--- src/rtl/hazard_ctrl_if.sv ---
// Hazard controller bus: ID/EX/MEM hazard inputs, debug halt and pipeline control outputs.
// Optional: HAZARD_STALL_CNT_EN adds the stall_cycles counter output.
interface hazard_ctrl_if;
    localparam int unsigned REG_W = 5;
    localparam int unsigned ST_W  = 2;
    localparam int unsigned CNT_W = 32;

    logic [REG_W-1:0] id_rs1;
    logic [REG_W-1:0] id_rs2;
    logic             id_use_rs1;
    logic             id_use_rs2;
    logic             id_branch;
    logic             id_jump;
    logic             id_redirect;
    logic [REG_W-1:0] ex_rd;
    logic             ex_reg_we;
    logic             ex_mem_read;
    logic [REG_W-1:0] mem_rd;
    logic             mem_mem_read;
    logic             ex_md_start;
    logic             md_done;
    logic             dbg_halt_req;
    logic             halted;
    logic             pc_stall;
    logic             if_id_stall;
    logic             if_id_flush;
    logic             id_ex_stall;
    logic             id_ex_flush;
    logic             ex_mem_flush;
    logic [ST_W-1:0]  fsm_state;
`ifdef HAZARD_STALL_CNT_EN
    logic [CNT_W-1:0] stall_cycles;
`endif

    modport slave (
        input  id_rs1, id_rs2, id_use_rs1, id_use_rs2, id_branch, id_jump, id_redirect,
               ex_rd, ex_reg_we, ex_mem_read, mem_rd, mem_mem_read,
               ex_md_start, md_done, dbg_halt_req,
        output halted, pc_stall, if_id_stall, if_id_flush, id_ex_stall, id_ex_flush,
               ex_mem_flush, fsm_state
`ifdef HAZARD_STALL_CNT_EN
        , output stall_cycles
`endif
    );

    modport master (
        output id_rs1, id_rs2, id_use_rs1, id_use_rs2, id_branch, id_jump, id_redirect,
               ex_rd, ex_reg_we, ex_mem_read, mem_rd, mem_mem_read,
               ex_md_start, md_done, dbg_halt_req,
        input  halted, pc_stall, if_id_stall, if_id_flush, id_ex_stall, id_ex_flush,
               ex_mem_flush, fsm_state
`ifdef HAZARD_STALL_CNT_EN
        , input stall_cycles
`endif
    );
endinterface

--- src/rtl/hazard_ctrl.sv ---
// Pipeline hazard controller: load-use / branch-operand stalls, mul/div freeze, debug halt.
// Optional: HAZARD_STALL_CNT_EN adds a saturating count of pc_stall cycles.
module hazard_ctrl (
    input  logic         clk,
    input  logic         rst,
    hazard_ctrl_if.slave bus
);
    localparam int unsigned REG_W = 5;

    typedef enum logic [1:0] {
        RUN     = 2'd0,
        BR_LOAD = 2'd1,
        MD_WAIT = 2'd2,
        HALT    = 2'd3
    } state_t;

    state_t state;
    state_t state_nxt;

    logic match_ex;
    logic match_mem;
    logic load_use;
    logic br;
    logic br_alu;
    logic br_mload;
    logic do_stall;
    logic do_freeze;
    logic do_flush;
    logic do_halted;

    // Source-operand dependency on a destination; x0 never matches
    assign match_ex  = (bus.ex_rd != REG_W'(0)) &&
                       ((bus.id_use_rs1 && (bus.ex_rd == bus.id_rs1)) ||
                        (bus.id_use_rs2 && (bus.ex_rd == bus.id_rs2)));
    assign match_mem = (bus.mem_rd != REG_W'(0)) &&
                       ((bus.id_use_rs1 && (bus.mem_rd == bus.id_rs1)) ||
                        (bus.id_use_rs2 && (bus.mem_rd == bus.id_rs2)));

    assign load_use = bus.ex_mem_read && match_ex;
    assign br       = bus.id_branch || bus.id_jump;
    assign br_alu   = br && bus.ex_reg_we && !bus.ex_mem_read && match_ex;
    assign br_mload = br && bus.mem_mem_read && match_mem;

    // State register
    always_ff @(posedge clk) begin
        if (rst) state <= RUN;
        else     state <= state_nxt;
    end

    // Next state and stall/freeze/flush decisions
    always_comb begin
        state_nxt = state;
        do_stall  = 1'b0;
        do_freeze = 1'b0;
        do_flush  = 1'b0;
        do_halted = 1'b0;
        case (state)
            RUN: begin
                if (bus.ex_md_start && !bus.md_done) begin
                    do_freeze = 1'b1;
                    state_nxt = MD_WAIT;
                end else if (load_use && br) begin
                    do_stall  = 1'b1;
                    state_nxt = BR_LOAD;
                end else if (load_use || br_alu || br_mload) begin
                    do_stall  = 1'b1;
                end else if (bus.dbg_halt_req) begin
                    state_nxt = HALT;
                end else if (bus.id_redirect) begin
                    do_flush  = 1'b1;
                end
            end
            BR_LOAD: begin
                do_stall  = 1'b1;
                state_nxt = RUN;
            end
            MD_WAIT: begin
                if (bus.md_done) state_nxt = RUN;
                else             do_freeze = 1'b1;
            end
            HALT: begin
                do_freeze = 1'b1;
                do_halted = 1'b1;
                if (!bus.dbg_halt_req) state_nxt = RUN;
            end
            default: state_nxt = RUN;
        endcase
    end

    // Controls are combinational and forced low while reset is held
    assign bus.pc_stall     = !rst && (do_stall || do_freeze);
    assign bus.if_id_stall  = !rst && (do_stall || do_freeze);
    assign bus.id_ex_flush  = !rst && do_stall;
    assign bus.id_ex_stall  = !rst && do_freeze;
    assign bus.ex_mem_flush = !rst && do_freeze;
    assign bus.if_id_flush  = !rst && do_flush;
    assign bus.halted       = !rst && do_halted;
    assign bus.fsm_state    = rst ? RUN : state;

`ifdef HAZARD_STALL_CNT_EN
    localparam int unsigned CNT_W = 32;
    logic [CNT_W-1:0] stall_cnt;

    // Saturating count of cycles with the PC held
    always_ff @(posedge clk) begin
        if (rst)                                         stall_cnt <= '0;
        else if (bus.pc_stall && (stall_cnt != '1))     stall_cnt <= stall_cnt + CNT_W'(1);
    end

    assign bus.stall_cycles = stall_cnt;
`endif
endmodule

--- src/flat_wrapper.sv ---
// flat-port wrapper written by rule: the top's interface ports become plain ports
module hazard_ctrl_flat 
  (clk, rst, bus_id_rs1, bus_id_rs2, bus_id_use_rs1, bus_id_use_rs2, bus_id_branch, bus_id_jump, bus_id_redirect, bus_ex_rd, bus_ex_reg_we, bus_ex_mem_read, bus_mem_rd, bus_mem_mem_read, bus_ex_md_start, bus_md_done, bus_dbg_halt_req, bus_halted, bus_pc_stall, bus_if_id_stall, bus_if_id_flush, bus_id_ex_stall, bus_id_ex_flush, bus_ex_mem_flush, bus_fsm_state);
  hazard_ctrl_if bus_i ();
  input  logic clk;
  input  logic rst;
  input wire logic [$bits(bus_i.id_rs1)-1:0] bus_id_rs1;
  input wire logic [$bits(bus_i.id_rs2)-1:0] bus_id_rs2;
  input wire logic [$bits(bus_i.id_use_rs1)-1:0] bus_id_use_rs1;
  input wire logic [$bits(bus_i.id_use_rs2)-1:0] bus_id_use_rs2;
  input wire logic [$bits(bus_i.id_branch)-1:0] bus_id_branch;
  input wire logic [$bits(bus_i.id_jump)-1:0] bus_id_jump;
  input wire logic [$bits(bus_i.id_redirect)-1:0] bus_id_redirect;
  input wire logic [$bits(bus_i.ex_rd)-1:0] bus_ex_rd;
  input wire logic [$bits(bus_i.ex_reg_we)-1:0] bus_ex_reg_we;
  input wire logic [$bits(bus_i.ex_mem_read)-1:0] bus_ex_mem_read;
  input wire logic [$bits(bus_i.mem_rd)-1:0] bus_mem_rd;
  input wire logic [$bits(bus_i.mem_mem_read)-1:0] bus_mem_mem_read;
  input wire logic [$bits(bus_i.ex_md_start)-1:0] bus_ex_md_start;
  input wire logic [$bits(bus_i.md_done)-1:0] bus_md_done;
  input wire logic [$bits(bus_i.dbg_halt_req)-1:0] bus_dbg_halt_req;
  output wire logic [$bits(bus_i.halted)-1:0] bus_halted;
  output wire logic [$bits(bus_i.pc_stall)-1:0] bus_pc_stall;
  output wire logic [$bits(bus_i.if_id_stall)-1:0] bus_if_id_stall;
  output wire logic [$bits(bus_i.if_id_flush)-1:0] bus_if_id_flush;
  output wire logic [$bits(bus_i.id_ex_stall)-1:0] bus_id_ex_stall;
  output wire logic [$bits(bus_i.id_ex_flush)-1:0] bus_id_ex_flush;
  output wire logic [$bits(bus_i.ex_mem_flush)-1:0] bus_ex_mem_flush;
  output wire logic [$bits(bus_i.fsm_state)-1:0] bus_fsm_state;
  assign bus_i.id_rs1 = bus_id_rs1;
  assign bus_i.id_rs2 = bus_id_rs2;
  assign bus_i.id_use_rs1 = bus_id_use_rs1;
  assign bus_i.id_use_rs2 = bus_id_use_rs2;
  assign bus_i.id_branch = bus_id_branch;
  assign bus_i.id_jump = bus_id_jump;
  assign bus_i.id_redirect = bus_id_redirect;
  assign bus_i.ex_rd = bus_ex_rd;
  assign bus_i.ex_reg_we = bus_ex_reg_we;
  assign bus_i.ex_mem_read = bus_ex_mem_read;
  assign bus_i.mem_rd = bus_mem_rd;
  assign bus_i.mem_mem_read = bus_mem_mem_read;
  assign bus_i.ex_md_start = bus_ex_md_start;
  assign bus_i.md_done = bus_md_done;
  assign bus_i.dbg_halt_req = bus_dbg_halt_req;
  assign bus_halted = bus_i.halted;
  assign bus_pc_stall = bus_i.pc_stall;
  assign bus_if_id_stall = bus_i.if_id_stall;
  assign bus_if_id_flush = bus_i.if_id_flush;
  assign bus_id_ex_stall = bus_i.id_ex_stall;
  assign bus_id_ex_flush = bus_i.id_ex_flush;
  assign bus_ex_mem_flush = bus_i.ex_mem_flush;
  assign bus_fsm_state = bus_i.fsm_state;
  hazard_ctrl u_core (.clk(clk), .rst(rst), .bus(bus_i));
endmodule
--- config.mk ---
export PLATFORM = asap7
export DESIGN_NAME = hazard_ctrl_flat
export DESIGN_NICKNAME = d
export VERILOG_FILES = /design/src/rtl/hazard_ctrl_if.sv /design/src/rtl/hazard_ctrl.sv /design/src/flat_wrapper.sv
export SDC_FILE = /design/constraint.sdc
export NUM_CORES = 1
export LEC_CHECK = 0
export BUFFER_PORTS_ARGS = -buffer_cell BUFx2_ASAP7_75t_R
export CORE_MARGIN = 1
export CORE_UTILIZATION = 35
export CORNER = BC
export DETAILED_ROUTE_END_ITERATION = 16
export GPL_ROUTABILITY_DRIVEN = 1
export PLACE_DENSITY = 0.66
export SLEW_MARGIN = 40
export SYNTH_ARGS = -nofsm -noshare
export SYNTH_HDL_FRONTEND = slang
export SYNTH_SLANG_ARGS = --single-unit
--- constraint.sdc ---
# times in ps, capacitances in fF
create_clock -name clk -period 460 [get_ports clk]
set_input_delay 138 -clock clk [delete_from_list [all_inputs] [get_ports clk]]
set_output_delay 138 -clock clk [all_outputs]
set_load 5 [all_outputs]
==> run summary, run 1 <==
DRC -> 0
post_cts resized -> 0
most instantiated cells after synthesis -> XNOR2x2, INVx1, NAND2x1
post-synthesis sequential area ratio -> 6.47%
number of flip-flops in the largest register -> 2
CP endpoint kind -> output pin
ys flop type -> DFFHQNx1
first-pass GRT wire length -> 351 µm
final hold violation count -> 0
most common cell in the netlist -> XNOR2x2
Pleak -> 8.54 nW
Final Net Count -> 154
Hold WS -> 71.9 ps
setup ws final -> 25.3 ps
Die Height -> 7.07 µm
Worst-Margin Slew -> 61.7 ps
insertion delay of the later-clocked pin in the worst-skew pair -> 24 ps
Reg area -> 0.583 µm²
pre-CTS setup slack -> 25.5 ps
syn_nets -> 113
number of port buffers -> 41
FP Rows -> 18
Hold Buf Count CTS -> 0
Synth cell types -> 25
Netlist Area Pre-Place -> 9.01 µm²
Boundary Pins -> 42
fmax -> 2300 MHz
post-synthesis area per instance -> 0.113 µm²
Fin Setup TNS -> 0 ps
total grt overflow -> 0
top cells by area, synth -> XNOR2x2, NAND2x1, DFFHQNx1
Hold Path Class -> flip-flop to flip-flop
die width -> 7.07 µm
yosys warns -> 1
Total GRT Usage -> 5.44%
Via density -> 5.63
root buffer cell -> BUFx2
CTS tree -> built
Cell Pwr Density -> 4750 nW/µm²
worst rel slew slack -> 80.7%
Max-Cap Viols -> 0
# fillers -> 152
DR vias -> 873
DP HPWL -> 198 µm
Multi-input gate area -> 7.67 µm²
Max clock buf depth -> 2
per-cell routed wire length -> 1.41 µm
startpoint types -> primary input
worst path required time -> 322 ps
largest area contributor in the netlist -> XNOR2x2
initial core utilization -> 36.9%
Tot Pwr -> 0.0612 mW
final WL -> 218 µm
H-tree depth -> 1
crit path time final -> 435 ps
placed cell areas -> 12.7 µm²
# clock sinks -> 2
Final Skew -> 0.543 ps
post-route cell area -> 12.9 µm²
run status -> finished, final reports clean
Ant. Diodes -> 0
Post-Syn Instances -> 80
r2r worst-path depth -> 5
#FFs+latches synth -> 2
Worst Path Class, Setup -> primary input to output pin
vias in the first global route -> 915
CTS buffer count -> 3
die area -> 50.0 µm²
WHS Path Cells -> 2
CTS clk-pin slew, worst paths -> 5 ps
fraction of layout cells with a size suffix above 1 -> 62.2%
post-route ant nets -> 0
fin. max-slew vios -> 0
largest net degree at the start of global routing -> 10
drt pass-1 iters -> 1
# setup viols final -> 0
Critical Path AT -> 297 ps
fin crit share -> 94.5%
Iter 0 DRT Violations -> 0
RePlAce Congestion -> 0.492
setup fix buffers added after clock tree synthesis -> 0
Core ar. -> 24.4 µm²
biggest regs -> u_core.state: 2 flops
post-synthesis async set-or-reset flop share -> 0%
unrepaired setup endpoints after global routing -> false
Worst IR Drop VDD -> 0.00164 V
area grow syn2layout -> 43.2%
Biggest register -> u_core.state
Crit Path Max Fanout -> 4
Synth top area share -> 32.0%
==> metrics by stage <==
| step | utilization [%] | instances |
|---|---|---|
| after floorplan | - | 80 |
| after global placement | 52.0 | 152 |
| after detailed placement | 52.0 | 152 |
| after CTS | 52.9 | 155 |
| after global routing | 52.9 | 155 |
| final | 52.9 | 155 |
==> critical path, cell delays in order <==
cell and delay (ps):
BUFx2 14, XNOR2x2 21, AND4x1 21, AO32x1 20, AND3x2 26, OA21x2 18, OA211x2 18, BUFx2 19
==> cell type report <==
cell class / instances / area share, %
clock buffer: 3 / 1.69
multi-input combinational: 64 / 59.4
tap: 36 / 8.14
sequential: 2 / 4.52
inverter: 9 / 3.05
timing repair buffer: 41 / 23.2
==> layer usage <==
metal | up-vias | track usage [%] | wire, µm
M3 | 56 | 11.2 | 107
M5 | 0 | 3.07 | 17
M7 | - | 0 | 0
M2 | 437 | 9.12 | 72
M6 | 0 | 0 | 0
M4 | 26 | 3.34 | 20
M1 | 354 | - | -
==> final timing paths <==
kind / from / endpoint / slack, ps
max: bus_ex_rd[4] / bus_id_ex_flush / 25
min: u_core.state[1]$_SDFFE_PP0P_ / u_core.state[0]$_SDFFE_PP0P_ / 72
max reg2reg: u_core.state[0]$_SDFFE_PP0P_ / u_core.state[1]$_SDFFE_PP0P_ / 311
min reg2reg: u_core.state[1]$_SDFFE_PP0P_ / u_core.state[0]$_SDFFE_PP0P_ / 72
==> layout by cell type, fill, tap and decap left out, types with 2 or more instances in the layout <==
master	instances
OR3x1	2
OA21x2	4
OA211x2	2
AND4x1	4
NOR2x1	4
AO21x1	5
OR5x1	2
NAND2x1	7
XNOR2x2	18
AND3x1	3
BUFx2	44
DFFHQNx1	2
AND2x2	2
INVx1	9
==> logic make-up after synthesis <==
kind of cell           synth area share, %
AO/OA/AOI/OAI                         19.1
XOR/XNOR                              34.0
buffers and inverters                 8.41
flip-flops                            6.47
AND/OR/NAND/NOR                       32.0
==> power breakdown <==
part	internal (mW)	switching [mW]	leakage (nW)	total, mW
Combinational	0.0220	0.0168	8.09	0.0388
Clock	0.00850	0.00340	0.130	0.0119
Sequential	0.00801	0.00256	0.322	0.0106
Total	0.0385	0.0228	8.54	0.0612
Power figures use the tool's default switching activity.
==> run 2: changes to the inputs <==
--- a/config.mk
+++ b/config.mk
@@ -5,13 +5,13 @@
 export SDC_FILE = /design/constraint.sdc
 export NUM_CORES = 1
 export LEC_CHECK = 0
+export ABC_AREA = 1
 export BUFFER_PORTS_ARGS = -buffer_cell BUFx2_ASAP7_75t_R
 export CORE_MARGIN = 1
 export CORE_UTILIZATION = 35
 export CORNER = BC
 export DETAILED_ROUTE_END_ITERATION = 16
 export GPL_ROUTABILITY_DRIVEN = 1
-export PLACE_DENSITY = 0.66
 export SLEW_MARGIN = 40
 export SYNTH_ARGS = -nofsm -noshare
 export SYNTH_HDL_FRONTEND = slang
==> run summary, run 2 <==
run status -> finished, final reports clean (unchanged)
final WL -> 219 µm (was 218 µm)
Max clock buf depth -> 2 (unchanged)
CTS buffer count -> 3 (unchanged)
fin. max-slew vios -> 0 (unchanged)
Ant. Diodes -> 0 (unchanged)
root buffer cell -> BUFx2 (unchanged)
initial core utilization -> 36.7% (was 36.9%)
DR vias -> 932 (was 873)
FP Rows -> 20 (was 18)
setup ws final -> 36.3 ps (was 25.3 ps)
Die Height -> 7.59 µm (was 7.07 µm)
setup fix buffers added after clock tree synthesis -> 0 (unchanged)
per-cell routed wire length -> 1.17 µm (was 1.41 µm)
Crit Path Max Fanout -> 4 (unchanged)
Via density -> 4.98 (was 5.63)
DP HPWL -> 214 µm (was 198 µm)
most frequent cells in the layout -> BUFx2, INVx1, NOR2x1, NAND2x1, XOR2x2 (was BUFx2, XNOR2x2, INVx1)
sw frac -> 45.3% (was 37.2%)
RePlAce Congestion -> 0.482 (was 0.492)
Hold Path Class -> flip-flop to flip-flop (unchanged)
Core ar. -> 29.7 µm² (was 24.4 µm²)
CTS clk-pin slew, worst paths -> 5 ps (about the same)
first-pass GRT wire length -> 376 µm (was 351 µm)
fraction of layout cells with a size suffix above 1 -> 49.0% (was 62.2%)
Final Skew -> 0.481 ps (was 0.543 ps)
Cell Pwr Density -> 5740 nW/µm² (was 4750 nW/µm²)
ys flop type -> DFFHQNx1 (unchanged)
final hold violation count -> 0 (unchanged)
# setup viols final -> 0 (unchanged)
r2r setup slk -> 295 ps (was 311 ps)
fmax -> 2360 MHz (was 2300 MHz)
sequential power share -> 14.1% (was 17.3%)
unrepaired setup endpoints after global routing -> false (unchanged)
post-synthesis async set-or-reset flop share -> 0% (unchanged)
Clk network pwr share -> 14.0% (was 19.4%)
post_cts resized -> 0 (unchanged)
largest net degree at the start of global routing -> 7 (was 10)
hold path startpoint -> u_core.state[0]$_SDFFE_PP0P_ (was u_core.state[1]$_SDFFE_PP0P_)
Worst Path Class, Setup -> primary input to output pin (unchanged)
Pleak -> 9.75 nW (was 8.54 nW)
# clock sinks -> 2 (unchanged)
CP endpoint kind -> output pin (unchanged)
crit path time final -> 424 ps (was 435 ps)
syn_nets -> 138 (was 113)
vias in the first global route -> 1023 (was 915)
Worst IR Drop VDD -> 0.00194 V (was 0.00164 V)
die area -> 57.5 µm² (was 50.0 µm²)
Max-Cap Viols -> 0 (unchanged)
post-synthesis area per instance -> 0.104 µm² (was 0.113 µm²)
Netlist Area Pre-Place -> 10.9 µm² (was 9.01 µm²)
Worst-Margin Slew -> 45.3 ps (was 61.7 ps)
worst r2r src -> u_core.state[0]$_SDFFE_PP0P_ (unchanged)
Hold Buf Count CTS -> 0 (unchanged)
Post-Syn Instances -> 105 (was 80)
Final Net Count -> 182 (was 154)
Hold WS -> 48.6 ps (was 71.9 ps)
wl on M2 -> 77 µm (was 72 µm)
Fin Setup TNS -> 0 ps (unchanged)
Comb pwr share -> 72.0% (was 63.3%)
largest area contributor in the netlist -> XOR2x2 (was XNOR2x2)
Crit Reg-Reg Endpoint -> u_core.state[0]$_SDFFE_PP0P_ (was u_core.state[1]$_SDFFE_PP0P_)
number of port buffers -> 41 (unchanged)
internal power -> 0.0476 mW (was 0.0385 mW)
post-synthesis sequential area ratio -> 5.34% (was 6.47%)
WL M3 -> 98 µm (was 107 µm)
drt pass-1 iters -> 2 (was 1)
number of flip-flops in the largest register -> 2 (unchanged)
Synth top area share -> 11.7% (was 32.0%)
top cells by area, synth -> XOR2x2, NAND2x1, NOR2x1 (was XNOR2x2, NAND2x1, DFFHQNx1)
total grt overflow -> 0 (unchanged)
area grow syn2layout -> 38.7% (was 43.2%)
Cell Count, Final, Fillers Out -> 187 (was 155)
Iter 0 DRT Violations -> 6 (was 0)
#FFs+latches synth -> 2 (unchanged)
most instantiated cells after synthesis -> INVx1, NAND2x1, NOR2x1 (was XNOR2x2, INVx1, NAND2x1)
Total GRT Usage -> 4.97% (was 5.44%)
most common cell after layout, fill and taps aside -> BUFx2 (unchanged)
sw power -> 0.0394 mW (was 0.0228 mW)
r2r worst-path depth -> 8 (was 5)
Critical Path AT -> 286 ps (was 297 ps)
WHS Path Cells -> 1 (was 2)
biggest regs -> u_core.state: 2 flops (unchanged)
post-route ant nets -> 0 (unchanged)
most common cell in the netlist -> INVx1 (was XNOR2x2)
pre-CTS setup slack -> 36.2 ps (was 25.5 ps)
worst rel slew slack -> 85.8% (was 80.7%)
placed cells -> 184 (was 152)
startpoint types -> primary input (unchanged)
DRC -> 0 (unchanged)
H-tree depth -> 1 (unchanged)
yosys warns -> 1 (unchanged)
Boundary Pins -> 42 (unchanged)
worst path required time -> 322 ps (about the same)
Synth cell types -> 23 (was 25)
Final Util -> 50.9% (was 52.9%)
insertion delay of the later-clocked pin in the worst-skew pair -> 24 ps (about the same)
hold path endpoint -> u_core.state[0]$_SDFFE_PP0P_ (unchanged)
Biggest register -> u_core.state (unchanged)
die width -> 7.59 µm (was 7.07 µm)
fin crit share -> 92.1% (was 94.5%)
CTS tree -> built (unchanged)
WL M4 -> 19 µm (was 20 µm)
run 2: cell count changes after synthesis, moves of 5 or more:
cell,previous run,this run
AOI21x1,0,5
INVx1,9,21
NOR2x1,4,11
OAI21x1,0,7
XNOR2x2,18,5
XOR2x2,0,8
run 2: how the worst max path moves through the flow:
stage / startpoint / endpoint / slack [ps] / cells past startpoint
final: bus_mem_rd[4] / bus_pc_stall / 36 / 9
after global routing: bus_mem_rd[4] / bus_pc_stall / 31 / 9
after CTS: bus_mem_rd[4] / bus_pc_stall / 36 / 9
after detailed placement: bus_mem_rd[4] / bus_pc_stall / 36 / 9
after global placement: bus_mem_rd[4] / bus_if_id_stall / 36 / 9
after floorplan: bus_mem_rd[2] / bus_pc_stall / 47 / 8
run 2: cells by family (layout without fill, tap and decap cells):
family	count (synthesis)	count (layout)	share of synthesized area (%)
simple gates	45	45	40.9
compound gates	20	20	21.8
flops	2	2	5.34
xor+xnor	15	15	22.3
buf+inv	23	65	9.75
run 2: per-stage QoR:
stage | cell area, µm² | power (mW)
after detailed placement | 14.9 | 0.0755
after CTS | 15.1 | 0.0879
after floorplan | 10.9 | 0.0601
after global routing | 15.1 | 0.0905
final | 15.1 | 0.0870
after global placement | 14.9 | 0.0753
run 2: worst max-delay path: stages:
cell and delay (ps):
BUFx2 17, XNOR2x2 23, AND3x1 19, NAND2x1 8, AOI21x1 13, AOI21x1 14
AND2x4 20, OAI21x1 10, BUFx2 21
run 2: layout make-up:
| type | instances | area, µm² |
|---|---|---|
| tap | 40 | 1.17 |
| inverter | 21 | 0.919 |
| multi-input combinational | 80 | 9.27 |
| clock buffer | 3 | 0.219 |
| fill | 186 | 14.6 |
| timing repair buffer | 41 | 2.99 |
| sequential | 2 | 0.583 |
run 2: per-layer routing:
| metal | share of wire [%] | global-route usage, % | up-vias |
|---|---|---|---|
| M6 | 0 | 0 | 0 |
| M1 | - | - | 411 |
| M7 | 0 | 0 | - |
| M3 | 45 | 9.23 | 49 |
| M2 | 35 | 9.76 | 443 |
| M4 | 8.7 | 2.14 | 29 |
| M5 | 11 | 3.49 | 0 |
run 2: power by group through the flow:
stage / sequential, mW / clock, mW / combinational (mW)
floorplan: 0.0120 / 0 / 0.0481
global placement: 0.0124 / 0 / 0.0629
detailed placement: 0.0124 / 0 / 0.0632
CTS: 0.0123 / 0.0124 / 0.0632
global route: 0.0125 / 0.0127 / 0.0654
finish: 0.0123 / 0.0122 / 0.0626
==> run 3: changes to the inputs <==
--- a/config.mk
+++ b/config.mk
@@ -8,10 +8,11 @@
 export ABC_AREA = 1
 export BUFFER_PORTS_ARGS = -buffer_cell BUFx2_ASAP7_75t_R
 export CORE_MARGIN = 1
-export CORE_UTILIZATION = 35
+export CORE_UTILIZATION = 25
 export CORNER = BC
 export DETAILED_ROUTE_END_ITERATION = 16
 export GPL_ROUTABILITY_DRIVEN = 1
+export GPL_TIMING_DRIVEN = 0
 export SLEW_MARGIN = 40
 export SYNTH_ARGS = -nofsm -noshare
 export SYNTH_HDL_FRONTEND = slang
==> run summary, run 3 (synthesis gave the netlist of run 2 again) <==
per-cell routed wire length -> 1.26 µm (was 1.17 µm)
r2r worst-path depth -> 8 (unchanged)
unrepaired setup endpoints after global routing -> false (unchanged)
fmax -> 2300 MHz (was 2360 MHz)
sw frac -> 45.2% (was 45.3%)
biggest regs -> u_core.state: 2 flops (unchanged)
Critical Path AT -> 297 ps (was 286 ps)
Via density -> 5.01 (was 4.98)
Die Height -> 8.61 µm (was 7.59 µm)
capture point of the worst path -> bus_pc_stall (unchanged)
total grt overflow -> 0 (unchanged)
startpoint types -> primary input (unchanged)
Hold Path Class -> flip-flop to flip-flop (unchanged)
# clock sinks -> 2 (unchanged)
run status -> finished, final reports clean (unchanged)
Hold WS -> 47.7 ps (was 48.6 ps)
setup ws final -> 25.1 ps (was 36.3 ps)
largest net degree at the start of global routing -> 7 (unchanged)
number of flip-flops in the largest register -> 2 (unchanged)
Worst IR Drop VDD -> 0.000822 V (was 0.00194 V)
WHS Path Cells -> 1 (unchanged)
DP HPWL -> 238 µm (was 214 µm)
r2r setup slk -> 296 ps (was 295 ps)
CP endpoint kind -> output pin (unchanged)
Core ar. -> 42.3 µm² (was 29.7 µm²)
CTS clk-pin slew, worst paths -> 5 ps (about the same)
Max-Cap Viols -> 0 (unchanged)
Crit Path Max Fanout -> 3 (was 4)
post-route ant nets -> 0 (unchanged)
CTS buffer count -> 3 (unchanged)
Final Skew -> 0.611 ps (was 0.481 ps)
insertion delay of the later-clocked pin in the worst-skew pair -> 24 ps (about the same)
DR vias -> 987 (was 932)
Crit Reg-Reg Endpoint -> u_core.state[0]$_SDFFE_PP0P_ (unchanged)
final hold violation count -> 0 (unchanged)
pre-CTS setup slack -> 24.5 ps (was 36.2 ps)
Iter 0 DRT Violations -> 0 (was 6)
initial core utilization -> 25.8% (was 36.7%)
Boundary Pins -> 42 (unchanged)
worst path required time -> 322 ps (about the same)
WL M3 -> 106 µm (was 98 µm)
area grow syn2layout -> 42.2% (was 38.7%)
worst r2r src -> u_core.state[0]$_SDFFE_PP0P_ (unchanged)
post_cts resized -> 0 (unchanged)
fraction of layout cells with a size suffix above 1 -> 49.7% (was 49.0%)
WL M4 -> 40 µm (was 19 µm)
Fin Setup TNS -> 0 ps (unchanged)
wl on M2 -> 91 µm (was 77 µm)
fin crit share -> 94.5% (was 92.1%)
most common cell after layout, fill and taps aside -> BUFx2 (unchanged)
drt pass-1 iters -> 1 (was 2)
fin. max-slew vios -> 0 (unchanged)
Clk network pwr share -> 13.8% (was 14.0%)
internal power -> 0.0485 mW (was 0.0476 mW)
Final Net Count -> 184 (was 182)
final WL -> 248 µm (was 219 µm)
Biggest register -> u_core.state (unchanged)
Worst-Margin Slew -> 43.3 ps (was 45.3 ps)
FP Rows -> 24 (was 20)
DRC -> 0 (unchanged)
Total GRT Usage -> 4.27% (was 4.97%)
die area -> 74.1 µm² (was 57.5 µm²)
CTS tree -> built (unchanged)
Final Util -> 36.7% (was 50.9%)
crit path time final -> 435 ps (was 424 ps)
slowest stage cell, crit path -> XOR2x2 (was XNOR2x2)
root buffer cell -> BUFx2 (unchanged)
sequential power share -> 13.7% (was 14.1%)
H-tree depth -> 1 (unchanged)
Comb pwr share -> 72.5% (was 72.0%)
Worst Path Class, Setup -> primary input to output pin (unchanged)
die width -> 8.61 µm (was 7.59 µm)
crit path cell chain -> BUFx2 > XOR2x2 > NOR2x2 > NAND3x1 > AOI21x1 > AOI21x1 > AND2x4 > OAI21x1 > BUFx2 > BUFx2 (was BUFx2 > XNOR2x2 > AND3x1 > NAND2x1 > AOI21x1 > AOI21x1 > AND2x4 > OAI21x1 > BUFx2)
worst stage delay on the critical path -> 28 ps (was 23 ps)
Max clock buf depth -> 2 (unchanged)
number of port buffers -> 41 (unchanged)
vias in the first global route -> 1081 (was 1023)
Setup crit start -> bus_ex_rd[3] (was bus_mem_rd[4])
Ant. Diodes -> 0 (unchanged)
Pleak -> 9.85 nW (was 9.75 nW)
Hold Buf Count CTS -> 0 (unchanged)
sw power -> 0.0401 mW (was 0.0394 mW)
# setup viols final -> 0 (unchanged)
first-pass GRT wire length -> 420 µm (was 376 µm)
most frequent cells in the layout -> BUFx2, INVx1, NOR2x1, NAND2x1, XOR2x2 (unchanged)
setup fix buffers added after clock tree synthesis -> 0 (unchanged)
Cell Pwr Density -> 5710 nW/µm² (was 5740 nW/µm²)
Critical Path Most Common Cell -> BUFx2
worst rel slew slack -> 86.5% (was 85.8%)
RePlAce Congestion -> 0.502 (was 0.482)
## run 3: changes by cell type in the layout (fill, tap and decap cells not counted)
| cell | previous run | this run |
|---|---|---|
| BUFx2 | 44 | 46 |
## run 3: routing by layer
layer / vias to the layer above / global-route usage, % / part of all wire [%]
M1: 415 / - / -
M2: 491 / 8.12 / 37
M3: 70 / 8.19 / 43
M4: 11 / 2.80 / 16
M5: 0 / 1.78 / 4.0
M6: 0 / 0 / 0
M7: - / 0 / 0
## run 3: worst max-delay path: cells and delay by family
family / cells / cell delay, ps
AOI/OAI and AO/OA: 3 / 41
xor gates and xnor gates: 1 / 28
buffers and inverters: 3 / 47
and+or+nand+nor: 3 / 39
## run 3: area by class of cell
cell class	instances	area, µm²
Multi-Input combinational cell	80	9.27
Inverter	21	0.919
Buffer	2	0.146
Timing Repair Buffer	41	2.99
Clock buffer	3	0.219
Sequential cell	2	0.583
Fill cell	257	26.8
Tap cell	48	1.40
## run 3: power by group through the flow
stage	clock, mW	sequential [mW]	combinational (mW)
3_3_place_gp	0	0.0123	0.0640
2_1_floorplan	0	0.0120	0.0481
3_5_place_dp	0	0.0123	0.0647
4_1_cts	0.0126	0.0122	0.0648
5_1_grt	0.0132	0.0123	0.0668
6_report	0.0122	0.0122	0.0642
## run 3: worst min-delay path by stage
stage,startpoint,end
after floorplan,u_core.state[0]$_SDFFE_PP0P_,u_core.state[0]$_SDFFE_PP0P_
after global placement,u_core.state[0]$_SDFFE_PP0P_,u_core.state[0]$_SDFFE_PP0P_
after detailed placement,u_core.state[0]$_SDFFE_PP0P_,u_core.state[0]$_SDFFE_PP0P_
after CTS,u_core.state[0]$_SDFFE_PP0P_,u_core.state[0]$_SDFFE_PP0P_
after global routing,u_core.state[0]$_SDFFE_PP0P_,u_core.state[0]$_SDFFE_PP0P_
final,u_core.state[0]$_SDFFE_PP0P_,u_core.state[0]$_SDFFE_PP0P_
## run 3: stage by stage
stage	power, mW	instance area [µm²]	std cells
after floorplan	0.0601	10.9	105
after global placement	0.0764	15.3	194
after detailed placement	0.0771	15.3	194
after CTS	0.0896	15.5	197
after global routing	0.0924	15.5	197
final	0.0886	15.5	197
